`config.mk`:
```
export PLATFORM = asap7
export DESIGN_NAME = uart_prog_loader
export DESIGN_NICKNAME = d
export VERILOG_FILES = /design/src/rtl/uart_prog_loader_pkg.sv /design/src/rtl/uart_byte_rx.sv /design/src/rtl/uart_prog_loader.sv
export SDC_FILE = /design/constraint.sdc
export NUM_CORES = 1
export LEC_CHECK = 0
export BUFFER_PORTS_ARGS = -buffer_cell BUFx2_ASAP7_75t_R
export CORE_MARGIN = 3
export CORE_UTILIZATION = 40
export CORNER = BC
export DETAILED_ROUTE_END_ITERATION = 10
export MAX_ROUTING_LAYER = M5
export PLACE_DENSITY = 0.58
export SLEW_MARGIN = 30
export SYNTH_ARGS = -nofsm -noshare
export SYNTH_HDL_FRONTEND = slang
export SYNTH_SLANG_ARGS = --single-unit
```
`constraint.sdc`:
```
# times in ps, capacitances in fF
create_clock -name clk_in -period 710 [get_ports clk_in]
set_clock_uncertainty 5 [all_clocks]
set_input_delay 142 -clock clk_in [delete_from_list [all_inputs] [get_ports clk_in]]
set_output_delay 142 -clock clk_in [all_outputs]
set_load 2 [all_outputs]
```
`src/rtl/uart_prog_loader_pkg.sv`:
```
// Shared constants and state encodings for the UART program loader.
package uart_prog_loader_pkg;

    // First byte of every program frame
    localparam logic [7:0] LOADER_SYNC = 8'hA5;

    // Error codes reported on err
    localparam logic [2:0] ERR_NONE    = 3'd0;
    localparam logic [2:0] ERR_COUNT   = 3'd1;
    localparam logic [2:0] ERR_FRAME   = 3'd2;
    localparam logic [2:0] ERR_TIMEOUT = 3'd3;
    localparam logic [2:0] ERR_CSUM    = 3'd4;

    // Frame-level loader states
    typedef enum logic [2:0] {
        ST_IDLE,
        ST_SYNC,
        ST_CNT_HI,
        ST_CNT_LO,
        ST_DATA,
        ST_CSUM,
        ST_DONE,
        ST_ERR
    } loader_state_t;

    // Byte receiver states
    typedef enum logic [1:0] {
        RX_IDLE,
        RX_START,
        RX_DATA,
        RX_STOP
    } rx_state_t;

endpackage

```
`src/rtl/uart_byte_rx.sv`:
```
// 8N1 UART byte receiver: synchronizes rx, confirms the start bit at its
// midpoint, samples LSB-first at mid-bit, and flags a low stop bit.
module uart_byte_rx
    import uart_prog_loader_pkg::*;
#(
    parameter int BIT_CYC = 868
) (
    input  logic       clk_in,
    input  logic       RST,
    input  logic       rx,
    output logic       rx_valid,
    output logic [7:0] rx_byte,
    output logic       frame_err
);

    localparam int CNT_W = (BIT_CYC > 2) ? $clog2(BIT_CYC) : 2;
    localparam logic [CNT_W-1:0] HALF_LAST = CNT_W'(BIT_CYC / 2 - 1);
    localparam logic [CNT_W-1:0] BIT_LAST  = CNT_W'(BIT_CYC - 1);

    logic             rx_meta_reg, rx_sync_reg, rx_prev_reg;
    rx_state_t        state_reg, state_next;
    logic [CNT_W-1:0] cnt_reg, cnt_next;
    logic [2:0]       bit_idx_reg, bit_idx_next;
    logic [7:0]       shift_reg, shift_next;
    logic [7:0]       rx_byte_reg, rx_byte_next;
    logic             rx_valid_reg, rx_valid_next;
    logic             frame_err_reg, frame_err_next;

    // Two-flop synchronizer plus a delayed copy for falling-edge detection; idles high
    always_ff @(posedge clk_in) begin
        if (RST) begin
            rx_meta_reg <= 1'b1;
            rx_sync_reg <= 1'b1;
            rx_prev_reg <= 1'b1;
        end else begin
            rx_meta_reg <= rx;
            rx_sync_reg <= rx_meta_reg;
            rx_prev_reg <= rx_sync_reg;
        end
    end

    // State and datapath registers; reset also clears any half-received byte
    always_ff @(posedge clk_in) begin
        if (RST) begin
            state_reg     <= RX_IDLE;
            cnt_reg       <= '0;
            bit_idx_reg   <= '0;
            shift_reg     <= '0;
            rx_byte_reg   <= '0;
            rx_valid_reg  <= 1'b0;
            frame_err_reg <= 1'b0;
        end else begin
            state_reg     <= state_next;
            cnt_reg       <= cnt_next;
            bit_idx_reg   <= bit_idx_next;
            shift_reg     <= shift_next;
            rx_byte_reg   <= rx_byte_next;
            rx_valid_reg  <= rx_valid_next;
            frame_err_reg <= frame_err_next;
        end
    end

    // Bit timing: half a bit to mid-start, then one full bit per sample
    always_comb begin
        state_next     = state_reg;
        cnt_next       = cnt_reg + 1'b1;
        bit_idx_next   = bit_idx_reg;
        shift_next     = shift_reg;
        rx_byte_next   = rx_byte_reg;
        rx_valid_next  = 1'b0;
        frame_err_next = 1'b0;
        case (state_reg)
            RX_IDLE: begin
                cnt_next = '0;
                if (rx_prev_reg && !rx_sync_reg) state_next = RX_START;
            end
            RX_START: begin
                if (cnt_reg == HALF_LAST) begin
                    cnt_next     = '0;
                    bit_idx_next = '0;
                    // A line that is high again at mid-start was only a glitch
                    state_next   = rx_sync_reg ? RX_IDLE : RX_DATA;
                end
            end
            RX_DATA: begin
                if (cnt_reg == BIT_LAST) begin
                    cnt_next     = '0;
                    shift_next   = {rx_sync_reg, shift_reg[7:1]};
                    bit_idx_next = bit_idx_reg + 1'b1;
                    if (bit_idx_reg == 3'd7) state_next = RX_STOP;
                end
            end
            RX_STOP: begin
                if (cnt_reg == BIT_LAST) begin
                    cnt_next   = '0;
                    state_next = RX_IDLE;
                    if (rx_sync_reg) begin
                        rx_valid_next = 1'b1;
                        rx_byte_next  = shift_reg;
                    end else begin
                        frame_err_next = 1'b1;
                    end
                end
            end
            default: state_next = RX_IDLE;
        endcase
    end

    assign rx_valid  = rx_valid_reg;
    assign rx_byte   = rx_byte_reg;
    assign frame_err = frame_err_reg;

endmodule

```
`src/rtl/uart_prog_loader.sv`:
```
// Receives a framed program image over UART and writes it word by word into
// the instruction store, holding the CPU in reset while loading.
module uart_prog_loader
    import uart_prog_loader_pkg::*;
#(
    parameter int CLK_HZ     = 100_000_000,
    parameter int BAUD       = 115200,
    parameter int ADDR_W     = 10,
    parameter int TIMEOUT_MS = 50
) (
    input  logic              clk_in,
    input  logic              RST,
    input  logic              uart_rx,
    input  logic              load_en,
    output logic              wr_en,
    output logic [ADDR_W-1:0] wr_addr,
    output logic [31:0]       wr_data,
    output logic              cpu_hold,
    output logic              done,
    output logic [2:0]        err,
    output logic [ADDR_W:0]   word_cnt
);

    localparam int BIT_CYC     = CLK_HZ / BAUD;
    localparam int TIMEOUT_CYC = (CLK_HZ / 1000) * TIMEOUT_MS;
    localparam int TMO_W       = $clog2(TIMEOUT_CYC + 1);
    localparam logic [TMO_W-1:0] TMO_LAST  = TMO_W'(TIMEOUT_CYC - 1);
    localparam logic [16:0]      MAX_WORDS = 17'(2 ** ADDR_W);

    logic        rx_valid, frame_err;
    logic [7:0]  rx_byte;
    logic [15:0] n_field;
    logic        in_frame;

    loader_state_t     state_reg, state_next;
    logic [7:0]        cnt_hi_reg, cnt_hi_next;
    logic [ADDR_W:0]   n_reg, n_next;
    logic [1:0]        byte_cnt_reg, byte_cnt_next;
    logic [31:0]       wr_data_reg, wr_data_next;
    logic [ADDR_W-1:0] wr_addr_reg, wr_addr_next;
    logic [ADDR_W:0]   word_cnt_reg, word_cnt_next;
    logic [7:0]        xor_reg, xor_next;
    logic              wr_en_reg, wr_en_next;
    logic              done_reg, done_next;
    logic [2:0]        err_reg, err_next;
    logic [TMO_W-1:0]  tmo_reg, tmo_next;

    uart_byte_rx #(
        .BIT_CYC(BIT_CYC)
    ) u_rx (
        .clk_in   (clk_in),
        .RST      (RST),
        .rx       (uart_rx),
        .rx_valid (rx_valid),
        .rx_byte  (rx_byte),
        .frame_err(frame_err)
    );

    assign n_field  = {cnt_hi_reg, rx_byte};
    // Timeout and framing errors only matter once a sync byte has been seen
    assign in_frame = (state_reg == ST_CNT_HI) || (state_reg == ST_CNT_LO) ||
                      (state_reg == ST_DATA)   || (state_reg == ST_CSUM);

    // Frame FSM state and datapath registers
    always_ff @(posedge clk_in) begin
        if (RST) begin
            state_reg    <= ST_IDLE;
            cnt_hi_reg   <= '0;
            n_reg        <= '0;
            byte_cnt_reg <= '0;
            wr_data_reg  <= '0;
            wr_addr_reg  <= '0;
            word_cnt_reg <= '0;
            xor_reg      <= '0;
            wr_en_reg    <= 1'b0;
            done_reg     <= 1'b0;
            err_reg      <= ERR_NONE;
            tmo_reg      <= '0;
        end else begin
            state_reg    <= state_next;
            cnt_hi_reg   <= cnt_hi_next;
            n_reg        <= n_next;
            byte_cnt_reg <= byte_cnt_next;
            wr_data_reg  <= wr_data_next;
            wr_addr_reg  <= wr_addr_next;
            word_cnt_reg <= word_cnt_next;
            xor_reg      <= xor_next;
            wr_en_reg    <= wr_en_next;
            done_reg     <= done_next;
            err_reg      <= err_next;
            tmo_reg      <= tmo_next;
        end
    end

    // Next-state logic: load_en drop wins, then line errors, then frame parsing
    always_comb begin
        state_next    = state_reg;
        cnt_hi_next   = cnt_hi_reg;
        n_next        = n_reg;
        byte_cnt_next = byte_cnt_reg;
        wr_data_next  = wr_data_reg;
        wr_addr_next  = wr_addr_reg;
        word_cnt_next = word_cnt_reg;
        xor_next      = xor_reg;
        wr_en_next    = 1'b0;
        done_next     = done_reg;
        err_next      = err_reg;
        // Gap counter restarts on every received byte
        tmo_next      = (in_frame && !rx_valid) ? tmo_reg + 1'b1 : '0;

        if (!load_en) begin
            // Partially written image stays in IS; only status is cleared
            state_next = ST_IDLE;
            done_next  = 1'b0;
            err_next   = ERR_NONE;
        end else if (in_frame && frame_err) begin
            state_next = ST_ERR;
            err_next   = ERR_FRAME;
        end else if (in_frame && tmo_reg == TMO_LAST) begin
            state_next = ST_ERR;
            err_next   = ERR_TIMEOUT;
        end else begin
            case (state_reg)
                ST_IDLE: state_next = ST_SYNC;
                ST_SYNC: begin
                    if (rx_valid && rx_byte == LOADER_SYNC) state_next = ST_CNT_HI;
                end
                ST_CNT_HI: begin
                    if (rx_valid) begin
                        cnt_hi_next = rx_byte;
                        state_next  = ST_CNT_LO;
                    end
                end
                ST_CNT_LO: begin
                    if (rx_valid) begin
                        if (n_field == 16'd0 || {1'b0, n_field} > MAX_WORDS) begin
                            state_next = ST_ERR;
                            err_next   = ERR_COUNT;
                        end else begin
                            n_next        = (ADDR_W + 1)'(n_field);
                            wr_addr_next  = '0;
                            word_cnt_next = '0;
                            xor_next      = '0;
                            byte_cnt_next = '0;
                            state_next    = ST_DATA;
                        end
                    end
                end
                ST_DATA: begin
                    // Address advances the cycle after each write strobe
                    if (wr_en_reg) begin
                        wr_addr_next = wr_addr_reg + 1'b1;
                        if (word_cnt_reg == n_reg) state_next = ST_CSUM;
                    end
                    if (rx_valid) begin
                        wr_data_next  = {wr_data_reg[23:0], rx_byte};
                        xor_next      = xor_reg ^ rx_byte;
                        byte_cnt_next = byte_cnt_reg + 1'b1;
                        if (byte_cnt_reg == 2'd3) begin
                            wr_en_next    = 1'b1;
                            word_cnt_next = word_cnt_reg + 1'b1;
                        end
                    end
                end
                ST_CSUM: begin
                    if (rx_valid) begin
                        if (rx_byte == xor_reg) begin
                            state_next = ST_DONE;
                            done_next  = 1'b1;
                        end else begin
                            state_next = ST_ERR;
                            err_next   = ERR_CSUM;
                        end
                    end
                end
                default: state_next = state_reg;
            endcase
        end
    end

    assign wr_en    = wr_en_reg;
    assign wr_addr  = wr_addr_reg;
    assign wr_data  = wr_data_reg;
    assign word_cnt = word_cnt_reg;
    assign done     = done_reg;
    assign err      = err_reg;
    // IDLE is only ever occupied with load_en low or straight after reset
    assign cpu_hold = (state_reg != ST_IDLE);

endmodule

```
==> impl_metrics.yaml, run 1 <==
global_route:
  grt_pass1_vias: 6278
  grtUsageTotal_pct: 6.58
  grt-ovfl-total: 0
  grt_max_degree: 81
  grt_first_pass_wirelength_mm: 3.24
yosys:
  synth_cells: 819
  synth.area.top_cells: "DFFHQNx1, OA211x2, NAND2x1, AO21x1, INVx1"
  synth.avg_cell_area_um2: 0.126
  synth_top_area_share_pct: 42.0
  synth_top_area_cell: "DFFHQNx1"
  ys_seq_area_share_pct: 42.0
  synthFlopType: "DFFHQNx1"
  async_reset_ff_share_pct: 0
  synth_fp_nets: 823
  synth_area_um2: 104
  ys_types: 39
  synth_seq_cells: 149
  yosysWarningCount: 1
die:
  io_pins: 63
  start_util_pct: 41.2
  die-area_um2: 488
  rows: 58
  die_h_um: 22.1
  core_area_um2: 251
  fp.dieW_um: 22.1
place:
  dp_cells: 958
  numPortBuffers: 62
  place_congestion: 0.558
  dpl.hpwl_mm: 1.47
  place_ws_ps: 307
sta:
  fin_crit_ps: 352
  rsz0062_at_grt: "false"
  period_share_pct: 49.6
  fin_setup_tns_ps: 0
  max-slew-margin-rel_pct: 53.5
  drv_slew: 0
  worst_slack_ps: 358
  tightest_slew_ps: 149
  final_hold_viol_count: 0
  setup-violations-final: 0
  fmaxAchievable_mhz: 2840
route:
  vias: 6857
  viasPerCell: 6.93
  finalWirelength_mm: 2.06
  wl_per_cell_um: 2.08
  drc: 0
  drt_iter0_markers: 222
  ant_nets: 0
  first_pass_iters: 3
clocking:
  cts_buffer_depth: 2
  clk_pin_slew_ps: 12
  clkSinkCount: 149
  cts_made_buffers: 17
  clock_tree.htree_level_count: 4
  cts_tree: "done"
  cts_resized: 0
  insertion_delay_ps: 66
  hold_buffers: 0
  cts_setup_buffers: 0
  cts-root-buf: "BUFx4"
finish:
  nets: 865
  final_cell_mix: "DFFHQNx1, INVx1, NAND2x1"
  final_layout_size_suffix_gt1_share_pct: 32.1
  syn_to_final_growth_pct: 11.3
  n_antenna_cell: 0
  final_common_cell: "DFFHQNx1"
  largest_reg_flops: 32
  final_cells: 989
critical_path:
  end_kind: "register"
  cp_max_fo: 80
  critPathRequiredTime_ps: 755
  startpoint_type: "input port"
  crit_type: "input port to register"
  arrival_ps: 397
power_and_ir_drop:
  leakage_nw: 78.9
  power_per_cell_area_nw_per_um2: 6320
  peakVddDrop_uv: 2300
  fin_total_pwr_mw: 0.728
flow_run:
  maxCapViolCount: 0
outcome:
  status: "finished, final reports clean"
worst_hold_path:
  hold_class: "register to register"
-- report_power, final --
part           switching, mW  total [mW]  internal (mW)
Sequential           0.00289       0.321          0.318
Clock                  0.134       0.386          0.252
Combinational         0.0129      0.0215        0.00851
-- synthesized netlist by cell type (12+ instances only) --
library cell	n
AND2x2	14
DFFHQNx1	149
NOR2x1	31
OA211x2	68
OR4x1	12
AND3x1	54
OR3x1	32
XNOR2x2	21
BUFx2	37
AND4x1	24
OR2x2	43
NAND2x1	71
INVx1	118
OA21x2	20
AO21x1	59
-- path summary, 6_finish.rpt --
| check | cells after the start | from | endpoint | slack, ps |
|---|---|---|---|---|
| max | 5 | RST | u_rx.cnt_reg[8] | 358 |
| min | 1 | u_rx.rx_meta_reg | u_rx.rx_sync_reg | 28 |
| max reg2reg | 6 | tmo_reg[0] | wr_data[13] | 385 |
| min reg2reg | 1 | u_rx.rx_meta_reg | u_rx.rx_sync_reg | 28 |
-- per-layer routing --
layer,up-vias,global-route usage [%],wire length (um)
M5,0,0.983,41
M2,3713,11.6,889
M6,0,-,0
M3,226,10.4,1030
M1,2865,-,-
M7,-,-,0
M4,53,1.34,96
-- final cells by class --
type	instances	area, um2
timing repair buffer	65	4.96
sequential	149	43.4
clock buffer	26	6.12
fill	1307	136
clock inverter	5	0.452
inverter	118	5.16
tap	116	3.38
multi-input combinational	510	51.7
-- worst max-delay path, stage by stage --
cell    delay (ps)
BUFx2           43
INVx1           41
BUFx3           54
AND3x1          55
AND3x1          25
-- cells by family (layout without fill, tap and decap cells) --
group / after synthesis / after routing / share of synthesized area, %
XOR/XNOR: 26 / 26 / 4.04
AO/OA/AOI/OAI: 175 / 175 / 18.1
AND/OR/NAND/NOR: 309 / 309 / 27.7
flip-flops: 149 / 149 / 42.0
buffers and inverters: 160 / 214 / 8.10
-- through the flow --
| stage | cell area [um2] | hold slack (ps) | utilization (%) |
|---|---|---|---|
| finish | 115 | 27.8 | 45.9 |
| global route | 115 | 29.7 | 45.9 |
| CTS | 115 | 28.8 | 45.9 |
| detailed placement | 109 | 28.6 | 43.2 |
| global placement | 108 | 28.8 | 43.1 |
| floorplan | 104 | 25.4 | - |
Note: power is estimated with default switching activity, not from simulation.
==> inputs of run 2 (changes only) <==
Clock period 710 ps to 360 ps, I/O delays scaled along.
==> run 2 against run 1 <==
Global-route usage hardly changed. Power increased by 83%. Sequential power up 97%. Setup slack lost 300 ps. First-iteration DRC count fell by 38%. Die area did not move. Non-clock buffer count rose by 3. Sequential share of layout area is 0.23 points higher. Critical path depth grew 1. Register-to-register slack got worse by 320 ps. Via count is 2.8% higher.
==> impl_metrics.yaml, run 2 (synthesis gave the netlist of run 1 again) <==
clocking:
  cts_resized: 0
  clk_pin_slew_ps: 13
  cts_tree: "done"
  cts_made_buffers: 17
  cts-root-buf: "BUFx4"
  clkSinkCount: 149
  cts_setup_buffers: 0
  cts_buffer_depth: 2
  insertion_delay_ps: 63
  hold_buffers: 0
  clock_tree.htree_level_count: 4
die:
  start_util_pct: 41.2
  io_pins: 63
  rows: 58
  die_h_um: 22.1
  fp.dieW_um: 22.1
  core_area_um2: 251
  die-area_um2: 488
global_route:
  m3_usage_pct: 10.2
  grt_pass1_vias: 6374
  gr-usage-m4_pct: 1.18
  grtUsageTotal_pct: 6.57
  grt_max_degree: 85
  grt_first_pass_wirelength_mm: 3.23
  grt_most_used_layer: "M2"
  grt-ovfl-total: 0
  grtUsagem2_pct: 11.9
finish:
  multiInputGateArea_um2: 51.7
  fin_area_um2: 114
  final_cells: 992
  largest_reg_flops: 32
  syn_to_final_growth_pct: 10.6
  nets: 868
  final_cell_mix: "DFFHQNx1, INVx1, NAND2x1"
  register_area_um2: 43.4
  fill_cells: 1255
  final_common_cell: "DFFHQNx1"
  final_layout_size_suffix_gt1_share_pct: 32.3
  n_antenna_cell: 0
sta:
  setup-violations-final: 0
  tightest_slew_ps: 125
  period_share_pct: 82.9
  drv_slew: 0
  rsz0062_at_grt: "false"
  final_hold_viol_count: 0
  fin_setup_tns_ps: 0
  fin_crit_ps: 299
  max-slew-margin-rel_pct: 60.8
  fmaxAchievable_mhz: 3350
  worst_slack_ps: 61.5
critical_path:
  reg2reg_slack_ps: 61
  critPathRequiredTime_ps: 407
  end_kind: "register"
  arrival_ps: 346
  cp_max_fo: 16
  crit_type: "register to register"
  worstReg2RegEnd: "cnt_hi_reg[0]"
  r2r_cells: 6
  startpoint_type: "register"
  r2r_start: "state_reg[2]"
route:
  wl_m3_mm: 1.01
  first_pass_iters: 4
  wl_m4_um: 97
  ant_nets: 0
  drt_iter0_markers: 138
  viasPerCell: 7.10
  wl_per_cell_um: 2.09
  drc: 0
  drt-m2-wl_um: 925
  finalWirelength_mm: 2.07
  vias: 7048
power_and_ir_drop:
  peakVddDrop_uv: 4430
  fin_total_pwr_mw: 1.33
  power_per_cell_area_nw_per_um2: 11600
  leakage_nw: 77.5
place:
  dp_cells: 961
  dpl.hpwl_mm: 1.47
  numPortBuffers: 62
  place_congestion: 0.554
  place_ws_ps: 61.8
  placed_area_um2: 109
worst_hold_path:
  min_path_cells: 2
  min_to: "u_rx.rx_meta_reg"
  hp-start: "uart_rx"
  hold_class: "input port to register"
flow_run:
  maxCapViolCount: 0
outcome:
  status: "finished, final reports clean"
## run 2: cell types whose count changed in the layout (fill, tap and decap cells not counted), moves of 2 or more
| cell | change |
|---|---|
| BUFx3 | +4 |
| BUFx24 | -2 |
| INVx6 | +4 |
| INVx5 | -2 |
| BUFx12 | -3 |
| INVx3 | +3 |
## run 2: through the flow
| step | utilization (%) | hold WS [ps] |
|---|---|---|
| 2_1_floorplan | - | 25.4 |
| 3_3_place_gp | 43.3 | 26.7 |
| 3_5_place_dp | 43.3 | 26.8 |
| 4_1_cts | 45.6 | 16.4 |
| 5_1_grt | 45.6 | 14.9 |
| 6_report | 45.6 | 18.4 |
## run 2: final cells by class
| cell class | count | area share [%] |
|---|---|---|
| sequential | 149 | 37.9 |
| tap | 116 | 2.95 |
| clock buffer | 20 | 3.91 |
| multi-input combinational | 510 | 45.1 |
| clock inverter | 11 | 1.10 |
| timing repair buffer | 68 | 4.46 |
| inverter | 118 | 4.51 |
## run 2: power breakdown
group / switching [mW] / internal (mW)
registers: 0.00381 / 0.627
clock network: 0.278 / 0.376
logic: 0.0279 / 0.0178
## run 2: per-layer routing
| layer | part of all wire (%) | vias to the layer above |
|---|---|---|
| M1 | - | 2872 |
| M2 | 45 | 3874 |
| M7 | 0 | - |
| M4 | 4.7 | 53 |
| M5 | 1.9 | 0 |
| M6 | 0 | 0 |
| M3 | 49 | 249 |
## run 2: worst max path at each step
| stage | from | end | slack, ps |
|---|---|---|---|
| 2_1_floorplan | tmo_reg[0] | tmo_reg[19] | 87 |
| 3_3_place_gp | tmo_reg[0] | cnt_hi_reg[6] | 67 |
| 3_5_place_dp | state_reg[2] | cnt_hi_reg[5] | 62 |
| 4_1_cts | state_reg[2] | cnt_hi_reg[5] | 64 |
| 5_1_grt | state_reg[2] | cnt_hi_reg[6] | 51 |
| 6_report | state_reg[2] | cnt_hi_reg[0] | 61 |
## run 2: critical path: stages (launching register included)
cell and delay (ps):
DFFHQNx1 67, XOR2x2 37, AND5x2 30, OR3x1 43
OR3x1 60, NAND2x1 17, OA211x2 21
==> inputs of run 3 (changes only) <==
Clock period 360 ps to 300 ps, I/O delays scaled along.
==> run 3 against run 2 <==
Routed wire length hardly changed. Critical path depth increased by 1. Sequential cell count unchanged. Setup slack got worse by 45 ps. Utilization up 0.49 points. Power increased by 20%. Critical path type unchanged. Critical endpoint is now wr_data[9]. Highest routed layer unchanged.
==> impl_metrics.yaml, run 3 (synthesis gave the netlist of run 1 again) <==
finish:
  largest_reg_flops: 32
  final_common_cell: "DFFHQNx1"
  final_layout_size_suffix_gt1_share_pct: 33.1
  fin_area_um2: 116
  n_antenna_cell: 0
  nets: 877
  syn_to_final_growth_pct: 11.8
  final_cell_mix: "DFFHQNx1, INVx1, NAND2x1"
clocking:
  clk_pin_slew_ps: 14
  cts_made_buffers: 17
  insertion_delay_ps: 63
  clkSinkCount: 149
  cts-root-buf: "BUFx4"
  hold_buffers: 0
  cts_tree: "done"
  clock_tree.htree_level_count: 4
  cts_buffer_depth: 2
  cts_resized: 0
  cts_setup_buffers: 0
place:
  placed_area_um2: 110
  dpl.hpwl_mm: 1.48
  place_congestion: 0.557
  numPortBuffers: 62
  place_ws_ps: 17.7
sta:
  final_hold_viol_count: 0
  period_share_pct: 94.3
  setup-violations-final: 0
  fin_crit_ps: 283
  hold_slack_ps: 4.85
  rsz0062_at_grt: "false"
  drv_slew: 0
  fin_setup_tns_ps: 0
  fmaxAchievable_mhz: 3530
  tightest_slew_ps: 103
  max-slew-margin-rel_pct: 67.9
  worst_slack_ps: 17.0
global_route:
  grt_first_pass_wirelength_mm: 3.24
  grt_pass1_vias: 6288
  grtUsageTotal_pct: 6.60
  grt-ovfl-total: 0
  grt_max_degree: 85
die:
  die_h_um: 22.1
  core_area_um2: 251
  start_util_pct: 41.2
  fp.dieW_um: 22.1
  io_pins: 63
  die-area_um2: 488
  rows: 58
power_and_ir_drop:
  power_per_cell_area_nw_per_um2: 13800
  leakage_nw: 78.9
  switching_share_pct: 24.3
  p_int_mw: 1.21
  pwr-share-comb_pct: 3.6
  peakVddDrop_uv: 7080
  pwr-share-seq_pct: 47.2
  fin_total_pwr_mw: 1.60
  p_sw_mw: 0.388
  clock_power_share_pct: 49.1
critical_path:
  end_kind: "register"
  crit_type: "register to register"
  arrival_ps: 332
  cp_max_fo: 40
  startpoint_type: "register"
  critPathRequiredTime_ps: 349
route:
  first_pass_iters: 3
  finalWirelength_mm: 2.08
  drc: 0
  drt_iter0_markers: 185
  vias: 6968
  viasPerCell: 6.95
  ant_nets: 0
  wl_per_cell_um: 2.07
outcome:
  status: "finished, final reports clean"
worst_hold_path:
  hold_class: "input port to register"
flow_run:
  maxCapViolCount: 0
[run 3: changes by cell type in the layout (fill, tap and decap cells not counted), sizes merged]
cell     change
BUF          +9
CKINVDC      +2
INV          -1
[run 3: final timing paths]
check / startpoint / end / slack, ps / depth (start not counted)
setup / recovery: tmo_reg[2] / wr_data[9] / 17 / 7
setup reg to reg: tmo_reg[2] / wr_data[9] / 17 / 7
hold reg to reg: u_rx.rx_meta_reg / u_rx.rx_sync_reg / 26 / 1
hold / removal: uart_rx / u_rx.rx_meta_reg / 5 / 2
[run 3: layout make-up]
class	count	area [um2]
Timing Repair Buffer	77	5.89
Sequential cell	149	43.4
Fill cell	1301	135
Clock inverter	12	1.91
Inverter	118	5.16
Tap cell	116	3.38
Clock buffer	20	4.27
Multi-Input combinational cell	510	51.7
[run 3: power groups by stage]
stage	Combinational, mW	Sequential [mW]	Clock [mW]
after floorplan	0.0511	0.780	0
after global placement	0.0584	0.780	0
after detailed placement	0.0582	0.781	0
after CTS	0.0585	0.756	0.794
after global routing	0.0609	0.755	0.817
final	0.0580	0.756	0.786
[run 3: layer usage]
metal  track usage (%)  wire length (um)  up-vias
M1                   -                 -     2891
M2                11.6               900     3816
M3                10.4              1040      201
M4                1.49                93       60
M5               0.975                40        0
M6                   -                 0        0
M7                   -                 0        -
[run 3: critical path, stage by stage (launching register included)]
cell      delay [ps]
DFFHQNx1          43
OR5x1             50
NOR3x1            19
AND5x2            36
OR4x1             26
BUFx3             41
OR2x2             25
OA211x2           19
[run 3: through the flow]
step	utilization (%)	instances
after floorplan	-	819
after global placement	43.6	970
after detailed placement	43.6	970
after CTS	46.1	1002
after global routing	46.1	1002
final	46.1	1002
